$ cat src/rtl/uart_telemetry_scheduler_pkg.sv
// Shared constants and types for the UART command decoder and telemetry scheduler.
package uart_telemetry_scheduler_pkg;

  localparam logic [7:0]  CMD_HDR_BYTE   = 8'h91;
  localparam logic [7:0]  TLM_HDR_BYTE   = 8'h92;
  localparam logic [7:0]  FRAME_END_BYTE = 8'hFF;
  localparam int unsigned CHN_WIDTH      = 3;
  localparam int unsigned SAT_WIDTH      = 13;
  localparam int unsigned TLM_NUM_CHN    = 4;
  localparam int          RPM_SAT_MAX    = 4095;
  localparam int          RPM_SAT_MIN    = -4096;

  typedef enum logic [2:0] {
    ST_IDLE,
    ST_HDR,
    ST_HI,
    ST_LO,
    ST_STAT,
    ST_END
  } tlm_state_e;

  typedef logic [SAT_WIDTH-1:0] rpm_sat_t;

  typedef struct packed {
    rpm_sat_t [TLM_NUM_CHN-1:0] rpm;
    logic     [TLM_NUM_CHN-1:0] stop;
  } tlm_snapshot_t;

  // Clamp a sign-extended rpm value into the 13-bit signed range carried by HI/LO bytes.
  function automatic rpm_sat_t sat_rpm(input logic signed [31:0] value);
    if (value > RPM_SAT_MAX) begin
      return SAT_WIDTH'(RPM_SAT_MAX);
    end else if (value < RPM_SAT_MIN) begin
      return SAT_WIDTH'(RPM_SAT_MIN);
    end
    return value[SAT_WIDTH-1:0];
  endfunction

endpackage

$ cat src/rtl/telemetry_period_timer.sv
// Free-running frame period timer; tick_o is high for one cycle while the count sits at PERIOD_CYCLES-1.
module telemetry_period_timer #(
  parameter int unsigned PERIOD_CYCLES = 5000000
) (
  input  logic clk,
  input  logic rstn,
  input  logic enable_i,
  output logic tick_o
);

  localparam int unsigned          CNT_WIDTH = $clog2(PERIOD_CYCLES);
  localparam logic [CNT_WIDTH-1:0] CNT_LAST  = CNT_WIDTH'(PERIOD_CYCLES - 1);

  logic [CNT_WIDTH-1:0] count_q;
  logic [CNT_WIDTH-1:0] count_d;

  always_comb begin
    count_d = '0;
    if (enable_i && (count_q != CNT_LAST)) begin
      count_d = count_q + CNT_WIDTH'(1);
    end
  end

  // Tick is registered from count_d so it coincides with count_q == CNT_LAST.
  always_ff @(posedge clk or negedge rstn) begin
    if (!rstn) begin
      count_q <= '0;
      tick_o  <= 1'b0;
    end else begin
      count_q <= count_d;
      tick_o  <= (count_d == CNT_LAST);
    end
  end

endmodule

$ cat src/rtl/uart_telemetry_scheduler.sv
// Snapshots four channel rpms plus stop flags each period and streams an 11-byte frame to the UART sender.
module uart_telemetry_scheduler
  import uart_telemetry_scheduler_pkg::*;
#(
  parameter int unsigned DATA_WIDTH    = 16,
  parameter int unsigned NUM_CHN       = 4,
  parameter int unsigned PERIOD_CYCLES = 5000000
) (
  input  logic                         clk,
  input  logic                         rstn,
  input  logic                         enable_i,
  input  logic signed [DATA_WIDTH-1:0] rpm_ch0_i,
  input  logic signed [DATA_WIDTH-1:0] rpm_ch1_i,
  input  logic signed [DATA_WIDTH-1:0] rpm_ch2_i,
  input  logic signed [DATA_WIDTH-1:0] rpm_ch3_i,
  input  logic [3:0]                   stop_i,
  input  logic                         tx_ready_i,
  output logic                         tx_valid_o,
  output logic [7:0]                   tx_data_o,
  output logic                         busy_o,
  output logic                         overrun_o
);

  localparam logic [CHN_WIDTH-1:0] CH_LAST = CHN_WIDTH'(NUM_CHN - 1);

  tlm_state_e           state_q, state_d;
  logic [CHN_WIDTH-1:0] ch_q, ch_d;
  tlm_snapshot_t        snap_q, snap_d;
  logic                 tx_valid_d;
  logic [7:0]           tx_data_d;
  logic                 busy_d;
  logic                 overrun_d;
  logic                 period_tick;
  logic                 xfer_c;

  telemetry_period_timer #(
    .PERIOD_CYCLES(PERIOD_CYCLES)
  ) u_timer (
    .clk     (clk),
    .rstn    (rstn),
    .enable_i(enable_i),
    .tick_o  (period_tick)
  );

  assign xfer_c = tx_valid_o && tx_ready_i;

  // Next state plus the byte for that state, so outputs are registered alongside state_q.
  always_comb begin
    state_d   = state_q;
    ch_d      = ch_q;
    snap_d    = snap_q;
    tx_data_d = '0;
    overrun_d = period_tick && (state_q != ST_IDLE);

    case (state_q)
      ST_IDLE: begin
        if (period_tick) begin
          snap_d.rpm[0] = sat_rpm(32'(rpm_ch0_i));
          snap_d.rpm[1] = sat_rpm(32'(rpm_ch1_i));
          snap_d.rpm[2] = sat_rpm(32'(rpm_ch2_i));
          snap_d.rpm[3] = sat_rpm(32'(rpm_ch3_i));
          snap_d.stop   = stop_i;
          ch_d          = '0;
          state_d       = ST_HDR;
        end
      end
      ST_HDR: if (xfer_c) begin
        ch_d    = '0;
        state_d = ST_HI;
      end
      ST_HI:  if (xfer_c) state_d = ST_LO;
      ST_LO: begin
        if (xfer_c) begin
          if (ch_q == CH_LAST) begin
            state_d = ST_STAT;
          end else begin
            ch_d    = ch_q + CHN_WIDTH'(1);
            state_d = ST_HI;
          end
        end
      end
      ST_STAT: if (xfer_c) state_d = ST_END;
      ST_END:  if (xfer_c) state_d = ST_IDLE;
      default: state_d = ST_IDLE;
    endcase

    case (state_d)
      ST_HDR:  tx_data_d = TLM_HDR_BYTE;
      ST_HI:   tx_data_d = {ch_d, snap_d.rpm[ch_d[1:0]][12:8]};
      ST_LO:   tx_data_d = snap_d.rpm[ch_d[1:0]][7:0];
      ST_STAT: tx_data_d = {4'b0000, snap_d.stop};
      ST_END:  tx_data_d = FRAME_END_BYTE;
      default: tx_data_d = '0;
    endcase

    tx_valid_d = (state_d != ST_IDLE);
    busy_d     = (state_d != ST_IDLE);
  end

  always_ff @(posedge clk or negedge rstn) begin
    if (!rstn) begin
      state_q    <= ST_IDLE;
      ch_q       <= '0;
      snap_q     <= '0;
      tx_valid_o <= 1'b0;
      tx_data_o  <= '0;
      busy_o     <= 1'b0;
      overrun_o  <= 1'b0;
    end else begin
      state_q    <= state_d;
      ch_q       <= ch_d;
      snap_q     <= snap_d;
      tx_valid_o <= tx_valid_d;
      tx_data_o  <= tx_data_d;
      busy_o     <= busy_d;
      overrun_o  <= overrun_d;
    end
  end

endmodule

$ cat config.mk
export PLATFORM = asap7
export DESIGN_NAME = uart_telemetry_scheduler
export DESIGN_NICKNAME = d
export VERILOG_FILES = /design/src/rtl/uart_telemetry_scheduler_pkg.sv /design/src/rtl/telemetry_period_timer.sv /design/src/rtl/uart_telemetry_scheduler.sv
export SDC_FILE = /design/constraint.sdc
export NUM_CORES = 1
export LEC_CHECK = 0
export BUFFER_PORTS_ARGS = -buffer_cell BUFx2_ASAP7_75t_R
export CAP_MARGIN = 20
export CELL_PAD_IN_SITES_DETAIL_PLACEMENT = 2
export CELL_PAD_IN_SITES_GLOBAL_PLACEMENT = 2
export CORE_UTILIZATION = 41
export CORNER = TC
export CTS_BUF_LIST = BUFx8_ASAP7_75t_R
export CTS_CLUSTER_SIZE = 8
export DETAILED_ROUTE_END_ITERATION = 8
export GPL_ROUTABILITY_DRIVEN = 0
export PLACE_DENSITY_LB_ADDON = 0.1
export SLEW_MARGIN = 20
export SYNTH_ARGS = -nofsm -noshare
export SYNTH_HDL_FRONTEND = slang
export SYNTH_SLANG_ARGS = --single-unit
export TNS_END_PERCENT = 50
$ cat constraint.sdc
# times in ps, capacitances in fF
create_clock -name clk -period 578 [get_ports clk]
set_clock_uncertainty 15 [all_clocks]
set_input_delay 57.8 -clock clk [delete_from_list [all_inputs] [get_ports clk]]
set_output_delay 57.8 -clock clk [all_outputs]
set_load 3 [all_outputs]
==> results of run 1 <==
==> Yosys cell counts (6+ instances only) <==
master,instances
OR2x2,11
AND4x1,6
OR3x1,20
OA22x2,24
AOI22x1,24
AND2x2,32
OA211x2,28
NAND2x1,53
BUFx2,25
OR4x1,14
AND3x1,24
OR5x1,6
DFFASRHQNx1,96
OA21x2,44
AO211x2,10
INVx1,56
AO21x1,18
==> per-layer routing <==
metal  share of wire  vias to the layer above
M7                 0                        -
M2              0.41                     3222
M6                 0                        0
M3              0.49                      255
M1                 -                     2078
M5             0.031                        0
M4             0.063                       54
==> critical path, delay by kind of cell (launching register included) <==
kind / cells / cell delay (ps)
simple gates: 5 / 223
flops: 1 / 93
buf+inv: 1 / 80
compound gates: 1 / 24
==> cell type report <==
cell class              count  area [sq um]  share of cell area
flip-flops and latches     96          36.4               0.394
tie cells                  96          4.20              0.0455
inverters                  58          2.57              0.0278
clock inverters             7         0.875             0.00948
repair buffers             87          6.43              0.0697
clock buffers               9          1.57              0.0171
well taps                 100          2.92              0.0316
multi-input cells         339          37.3               0.405
==> state kept, by name (all words and copies together), names as in the netlist <==
name,cells
snap_q,56
u_timer.count_q,23
tx_data_o,8
ch_q,3
state_q,3
busy_o,1
overrun_o,1
u_timer.tick_o,1
==> final timing paths <==
path,end,cells after the start
max in group asynchronous,u_timer.count_q[19],2
min reg2reg,snap_q[35],1
min in group asynchronous,snap_q[19],1
max,tx_data_o[3],7
max reg2reg,tx_data_o[3],7
min,u_timer.count_q[5],2
==> per-stage QoR <==
stage	util	setup slack [ps]	power [W]	instances
2_1_floorplan	-	144	0.000370	619
3_3_place_gp	0.483	131	0.000414	776
3_5_place_dp	0.483	125	0.000417	776
4_1_cts	0.496	120	0.000553	792
5_1_grt	0.496	107	0.000571	792
6_report	0.496	119	0.000553	792
==> cell families (layout without fill, tap and decap cells) <==
logic type / Yosys count / after routing / synth area share
buf+inv: 88 / 161 / 0.0614
flops: 96 / 96 / 0.463
other cells: 1 / 96 / 0.000556
xor+xnor: 7 / 7 / 0.0143
compound gates: 158 / 158 / 0.255
simple gates: 173 / 173 / 0.204
fa+ha+maj: 1 / 1 / 0.00167
==> power by group through the flow <==
stage	clock [W]	combinational, W	sequential (W)
global route	0.000144	0.000256	0.000171
detailed placement	0	0.000244	0.000173
finish	0.000138	0.000246	0.000170
CTS	0.000138	0.000245	0.000170
floorplan	0	0.000200	0.000170
global placement	0	0.000241	0.000173
==> run_results.csv, run 1 <==
group,metric,value,unit
die,die_w,15.8,microns
logic_synthesis,ys_warn_count,1,
logic_synthesis,ys.flop_type,"DFFASRHQNx1",
power,worst_ir_drop_vdd,0.00185,V
global_route,grt_use_m3,0.191,
timing,finalMaxSlewViolations,0,
status,status,"completed",
timing,hold_viol_final,0,
clock_network,ctsHoldBuffers,0,
global_route,grtUsageTotal,0.0951,
setup_path,cp_cell_sequence,"NAND3x1, OR2x2, BUFx3, AND4x1, AND2x2, OA21x2, OR4x1",
setup_path,slowest_stage,"DFFASRHQNx1",
clock_network,cts_buffers,9,
routing,dr_total_vias,5609,
die,io_pins,83,
finish,diodes,0,
setup_path,cp-startpoint,"state_q[2]",
setup_path,slowest_delay,93,ps
logic_synthesis,postSynth.asyncResetShare,1.00,
setup_path,startpoint_type,"flip-flop",
finish,nFillCells,1212,
routing,drtIter0Drc,151,
die,die_h,15.8,microns
timing,finalSetupTns,0,ps
setup_path,critical_path_required,602,ps
power,p_sw,0.000227,W
power,power.internal,0.000326,W
global_route,grt_max_degree,65,
finish,drive_gt1_frac,0.383,
logic_synthesis,synthCells,524,
routing,ant_nets,0,
timing,fmax,2180,MHz
clock_network,root_buffer,"BUFx8",
power,clockPowerShare,0.249,
finish,fin_nets,759,
setup_path,reg2reg_slack,119,ps
global_route,grt_most_used_layer,"M2",
global_route,grt_pass1_vias,5524,
setup_path,r2r_start,"state_q[2]",
finish,syn2layout_area_growth,17.4,%
logic_synthesis,ys_seq_elements,96,
timing,worst_pin_slew,223,ps
clock_network,cts.clk_slew.worst_paths,21,ps
power,power_density,5990,nW/um^2
power,power.share.combinational,0.444,
timing,post-route-period-util,0.794,
power,pwr-share-seq,0.307,
global_route,grt_util_m2,0.228,
routing,wl_m2,799,microns
routing,wl,1930,microns
place,placed_area,89.8,sq um
die,start_util,0.423,
timing,slew_headroom,0.303,
power,p_leak,64.1,nW
logic_synthesis,syn_avg_cell_area,0.150,sq um
worst_hold_path,hold_path_class,"input pin to flip-flop",
logic_synthesis,synth_area,78.6,sq um
clock_network,post_cts_resized,0,
logic_synthesis,yosys-top-cells-area,"DFFASRHQNx1 (46%), NAND2x1 (5.9%), OA21x2 (5.7%), AOI22x1 (4.5%), OA22x2 (4.5%)",
routing,wl_m3,946,microns
global_route,grt_pass1_wl,3000,microns
flow_run,maxCapViolations,0,
setup_path,cp_max_fo,34,
routing,drc,0,
die,core_area,186,sq um
logic_synthesis,yosysTopAreaCellShare,0.463,
logic_synthesis,yosysSeqAreaShare,0.463,
clock_network,cts_buffer_depth,2,
setup_path,cp-end-kind,"flip-flop",
routing,wl_m4,121,microns
timing,holdWs,5.88,ps
global_route,gr-usage-m4,0.0175,
clock_network,cts_tree,"built",
clock_network,cts_setup_buffers,0,
setup_path,crit_type,"flip-flop to flip-flop",
finish,final_cell_mix,"DFFASRHQNx1 (96), TIEHIx1 (96), BUFx2 (81)",
clock_network,cts.htree.levels,3,
setup_path,critPathArrivalTime,483,ps
place,io_buffer_count,82,
global_route,gr-total-overflow,0,
logic_synthesis,synth_top_cell_by_area,"DFFASRHQNx1",
timing,period_needed,459,ps
place,dp_hpwl,1480,microns
power,netSwitchingFraction,0.410,
routing,wl_per_cell,2.43,microns
clock_network,worstSkewPairLatency,57,ps
timing,finalSetupViolCount,0,
timing,rsz0062_at_grt,"no",
die,fp.dieArea,251,sq um
logic_synthesis,synth_cell_types,32,
finish,final_area,92.3,sq um
clock_network,clock_sinks,96,
worst_hold_path,hp-start,"enable_i",
routing,post_drt_via_cell_ratio,7.08,
routing,dr.pass1.iters,3,
die,rows,50,
(Power assumes the default switching activity.)
==> inputs of run 2 (changes only) <==
- clock period: 578 -> 440 ps (I/O delays scaled with it)
==> run 2 against run 1 <==
The run now ends with hold timing unresolved. Via count increased by 1.0%. Clock power increased by 12%. Critical endpoint is now u_timer.tick_o. Routed wire length decreased by 0.57%. Final cell count increased by 2.9%. Core utilization increased by 0.85 points.
==> run_results.csv, run 2 (synthesis gave the netlist of run 1 again) <==
group,metric,value,unit
die,core_area,186,sq um
timing,worst_pin_slew,163,ps
die,fp.dieArea,251,sq um
timing,rsz0062_at_grt,"no",
place,placed_cells,793,
clock_network,ctsHoldBuffers,9,
setup_path,reg2reg_slack,16,ps
global_route,grt_pass1_wl,2980,microns
die,rows,50,
timing,slew_headroom,0.490,
routing,wl_m4,141,microns
setup_path,critPathArrivalTime,445,ps
die,io_pins,83,
setup_path,startpoint_type,"flip-flop",
power,totalPowerFinal,0.000712,W
global_route,gr-usage-m4,0.0216,
clock_network,clock_sinks,96,
routing,ant_nets,0,
routing,wl_per_cell,2.35,microns
global_route,grtUsageTotal,0.0947,
clock_network,cts_setup_buffers,0,
finish,drive_gt1_frac,0.401,
power,worst_ir_drop_vdd,0.00266,V
clock_network,cts.clk_slew.worst_paths,18,ps
global_route,grt_pass1_vias,5589,
clock_network,cts_buffer_depth,2,
routing,wl_m3,939,microns
setup_path,crit_type,"flip-flop to flip-flop",
clock_network,worstSkewPairLatency,55,ps
routing,drc,0,
setup_path,r2r_start,"u_timer.count_q[3]",
setup_path,worstReg2RegEnd,"u_timer.tick_o",
global_route,grt_util_m2,0.227,
timing,finalSetupViolCount,0,
die,die_w,15.8,microns
setup_path,cp-startpoint,"u_timer.count_q[3]",
routing,wl_m2,782,microns
place,dp_hpwl,1510,microns
timing,post-route-period-util,0.963,
finish,nFillCells,1259,
routing,wl,1920,microns
power,power_density,7590,nW/um^2
setup_path,critical_path_required,461,ps
finish,fin_nets,786,
setup_path,cp_max_fo,5,
global_route,grt_use_m3,0.189,
setup_path,r2r_cells,7,
routing,dr_total_vias,5665,
global_route,gr-total-overflow,0,
timing,holdWs,-2.87,ps
setup_path,cp-end-kind,"flip-flop",
flow_run,maxCapViolations,0,
timing,fmax,2360,MHz
timing,finalSetupTns,0,ps
finish,final_cells,815,
finish,top_register,"snap_q",
clock_network,post_cts_resized,0,
place,io_buffer_count,82,
clock_network,cts_tree,"built",
finish,syn2layout_area_growth,19.4,%
finish,final_cell_mix,"DFFASRHQNx1 (96), TIEHIx1 (96), BUFx2 (91)",
status,status,"complete, but fails checks",
timing,finalMaxSlewViolations,0,
finish,largest_reg_flops,56,
clock_network,cts_buffers,9,
routing,drtIter0Drc,185,
global_route,grt_most_used_layer,"M2",
timing,hold_viol_final,3,
routing,dr.pass1.iters,3,
clock_network,cts.htree.levels,3,
status,violations,"hold timing",
finish,largest_registers,"snap_q x56, u_timer.count_q x23, tx_data_o x8",
global_route,grt_max_degree,54,
worst_hold_path,hold_path_class,"input pin to asynchronous set/reset pin",
place,placed_area,91.4,sq um
power,p_leak,67.1,nW
timing,period_needed,424,ps
finish,final_area,93.9,sq um
routing,post_drt_via_cell_ratio,6.95,
clock_network,root_buffer,"BUFx8",
finish,diodes,0,
die,die_h,15.8,microns
die,start_util,0.423,
run 2: cell count changes in the layout (fill, tap and decap cells not counted), sizes merged:
cell     change
INV          -3
BUF         +27
CKINVDC      -1
run 2: per-stage QoR:
stage	setup slack, ps	hold WS, ps	utilization
2_1_floorplan	5.86	7.84	-
3_3_place_gp	26.3	39.7	0.492
3_5_place_dp	18.0	40.0	0.492
4_1_cts	16.4	0.230	0.505
5_1_grt	8.95	0.280	0.505
6_report	16.1	-2.87	0.505
run 2: area by class of cell:
class | count | area (sq um) | area share
clock buffers | 9 | 1.57 | 0.0168
clock inverters | 3 | 0.175 | 0.00186
inverters | 58 | 2.57 | 0.0273
multi-input cells | 339 | 37.3 | 0.398
flip-flops and latches | 96 | 36.4 | 0.388
well taps | 100 | 2.92 | 0.0311
tie cells | 96 | 4.20 | 0.0447
repair buffers | 114 | 8.70 | 0.0927
run 2: per-layer routing:
metal | vias to the layer above | share of wire
M1 | 2128 | -
M2 | 3233 | 0.41
M3 | 256 | 0.49
M4 | 48 | 0.074
M5 | 0 | 0.027
M6 | 0 | 0
M7 | - | 0
run 2: worst max-delay path by stage:
| stage | endpoint | slack (ps) |
|---|---|---|
| 2_1_floorplan | u_timer.tick_o | 6 |
| 3_3_place_gp | u_timer.tick_o | 26 |
| 3_5_place_dp | u_timer.tick_o | 18 |
| 4_1_cts | u_timer.tick_o | 16 |
| 5_1_grt | u_timer.tick_o | 9 |
| 6_report | u_timer.tick_o | 16 |
run 2: critical path, cell delays in order, from the launching register on:
cell	delay, ps
DFFASRHQNx1	72
OR5x1	54
OR4x1	49
OR3x1	45
OR5x1	57
XOR2x2	39
AND4x1	33
AND5x2	41
run 2: where the power goes:
group	internal, W	switching [W]	total (W)
sequential	0.000207	0.0000155	0.000222
combinational	0.000154	0.000182	0.000335
clock	0.0000717	0.0000835	0.000155
total	0.000432	0.000281	0.000712
==> inputs of run 3 (changes only) <==
- SETUP_SLACK_MARGIN: not set -> 50.0
==> run 3 against run 2 <==
The flow now finishes without violations. Final cell count up 3.1%. Sequential power hardly changed. Critical path depth unchanged. Worst setup slack better by 31 ps. Core utilization grew 1.4 points. Fmax grew 7.8%. Non-clock buffer count increased by 21. Sequential cell count unchanged. Sequential share of layout area is 1.0 points lower. Combinational power up 5%. Clock-buffer cell count unchanged. Global-route usage up 0.47 points. Critical path type unchanged.
==> run_results.csv, run 3 (synthesis gave the netlist of run 1 again) <==
group,metric,value,unit
die,start_util,0.423,
clock_network,cts_buffers,9,
setup_path,path_common_cell,"OR5x1",
die,rows,50,
routing,wl_m3,1040,microns
worst_hold_path,holdPathStages,2,
finish,finalCoreUtilization,0.519,
routing,wl_per_cell,2.43,microns
status,status,"completed",
setup_path,cp_cell_sequence,"OR5x1, OR4x1, OR3x1, OR5x1, XOR2x2, AND4x1, AND5x2",
worst_hold_path,hold_path_class,"input pin to flip-flop",
clock_network,root_buffer,"BUFx8",
die,die_w,15.8,microns
finish,largest_reg_flops,56,
timing,finalSetupViolCount,0,
timing,finalSetupTns,0,ps
routing,post_drt_via_cell_ratio,7.05,
global_route,grt_pass1_wl,3120,microns
die,fp.dieArea,251,sq um
routing,wl,2050,microns
flow_run,maxCapViolations,0,
routing,drc,0,
timing,rsz0062_at_grt,"yes",
setup_path,critPathArrivalTime,415,ps
clock_network,cts.clk_slew.worst_paths,20,ps
power,power_density,7700,nW/um^2
clock_network,cts.htree.levels,3,
timing,slew_headroom,0.339,
die,core_area,186,sq um
setup_path,startpoint_type,"flip-flop",
timing,post-route-period-util,0.893,
die,die_h,15.8,microns
global_route,grt_pass1_vias,5757,
timing,fmax,2540,MHz
timing,period_needed,393,ps
finish,top_register,"snap_q",
setup_path,slowest_delay,64,ps
routing,ant_nets,0,
power,worst_ir_drop_vdd,0.00237,V
global_route,grt_max_degree,62,
global_route,gr-total-overflow,0,
clock_network,cts_tree,"built",
place,io_buffer_count,82,
finish,fin_nets,808,
clock_network,cts_buffer_depth,2,
routing,dr.pass1.iters,4,
power,p_leak,71.3,nW
timing,finalMaxSlewViolations,0,
setup_path,cp-end-kind,"flip-flop",
routing,wl_m2,811,microns
setup_path,critical_path_required,462,ps
setup_path,slowest_stage,"DFFASRHQNx1",
clock_network,worstSkewPairLatency,56,ps
finish,largest_registers,"snap_q x56, u_timer.count_q x23, tx_data_o x8",
timing,hold_viol_final,0,
die,io_pins,83,
clock_network,clock_sinks,96,
routing,dr_total_vias,5922,
place,dp_hpwl,1510,microns
setup_path,r2r_cells,7,
setup_path,cp_max_fo,4,
finish,final_cell_mix,"BUFx2 (98), DFFASRHQNx1 (96), TIEHIx1 (96)",
timing,worst_pin_slew,211,ps
setup_path,crit_type,"flip-flop to flip-flop",
finish,drive_gt1_frac,0.426,
routing,drtIter0Drc,181,
global_route,grtUsageTotal,0.0994,
routing,wl_m4,128,microns
finish,diodes,0,
finish,mostFrequentLayoutCell,"BUFx2",
finish,syn2layout_area_growth,22.6,%
[run 3: timing repair]
item / 4_1_cts / 5_1_grt
resized for setup: 1 / 6
pin swaps: 3 / 8
hold buffers: 13 / 4
endpoints found under the hold margin: 14 / 7
setup buffers: 8 / 14
setup endpoints to repair: 8 / 8
gates cloned: 0 / 1
[run 3: routing by layer]
metal | GRT usage | share of wire
M4 | 0.0176 | 0.063
M5 | 0.0263 | 0.029
M6 | 0 | 0
M2 | 0.235 | 0.40
M3 | 0.205 | 0.51
M7 | 0 | 0
[run 3: final timing paths]
path / from / end / slack [ps]
setup / recovery: u_timer.count_q[1] / u_timer.tick_o / 47
min in group asynchronous: rstn / busy_o / 11
hold / removal: rpm_ch2_i[15] / snap_q[42] / 2
hold reg to reg: snap_q[39] / snap_q[39] / 39
max in group asynchronous: rstn / snap_q[0] / 266
setup reg to reg: u_timer.count_q[1] / u_timer.tick_o / 47
[run 3: area by class of cell]
type / instances / area [sq um]
fillers: 1236 / 89.5
well taps: 100 / 2.92
clock inverters: 6 / 0.437
repair buffers: 135 / 10.7
clock buffers: 9 / 1.57
tie cells: 96 / 4.20
inverters: 58 / 2.60
multi-input cells: 340 / 37.6
flip-flops and latches: 96 / 36.4
[run 3: through the flow]
stage	hold WS [ps]	instance area [sq um]	power, W	worst slack, ps	instances
2_1_floorplan	7.84	82.8	0.000486	30.9	619
3_3_place_gp	39.4	90.8	0.000552	25.1	785
3_5_place_dp	39.8	90.8	0.000557	16.7	785
4_1_cts	0.191	94.5	0.000724	42.8	821
5_1_grt	0.542	96.4	0.000769	41.4	840
6_report	2.18	96.4	0.000742	47.0	840
[run 3: worst max-delay path: cells and delay by family, from the launching register on]
family / cells / cell delay [ps]
xor+xnor: 1 / 38
simple gates: 6 / 256
flops: 1 / 64
[run 3: where the power goes]
| part | switching [W] | internal (W) | total [W] |
|---|---|---|---|
| Combinational | 0.000186 | 0.000166 | 0.000352 |
| Clock | 0.0000925 | 0.0000751 | 0.000168 |
| Sequential | 0.0000163 | 0.000206 | 0.000223 |
| Total | 0.000295 | 0.000447 | 0.000742 |
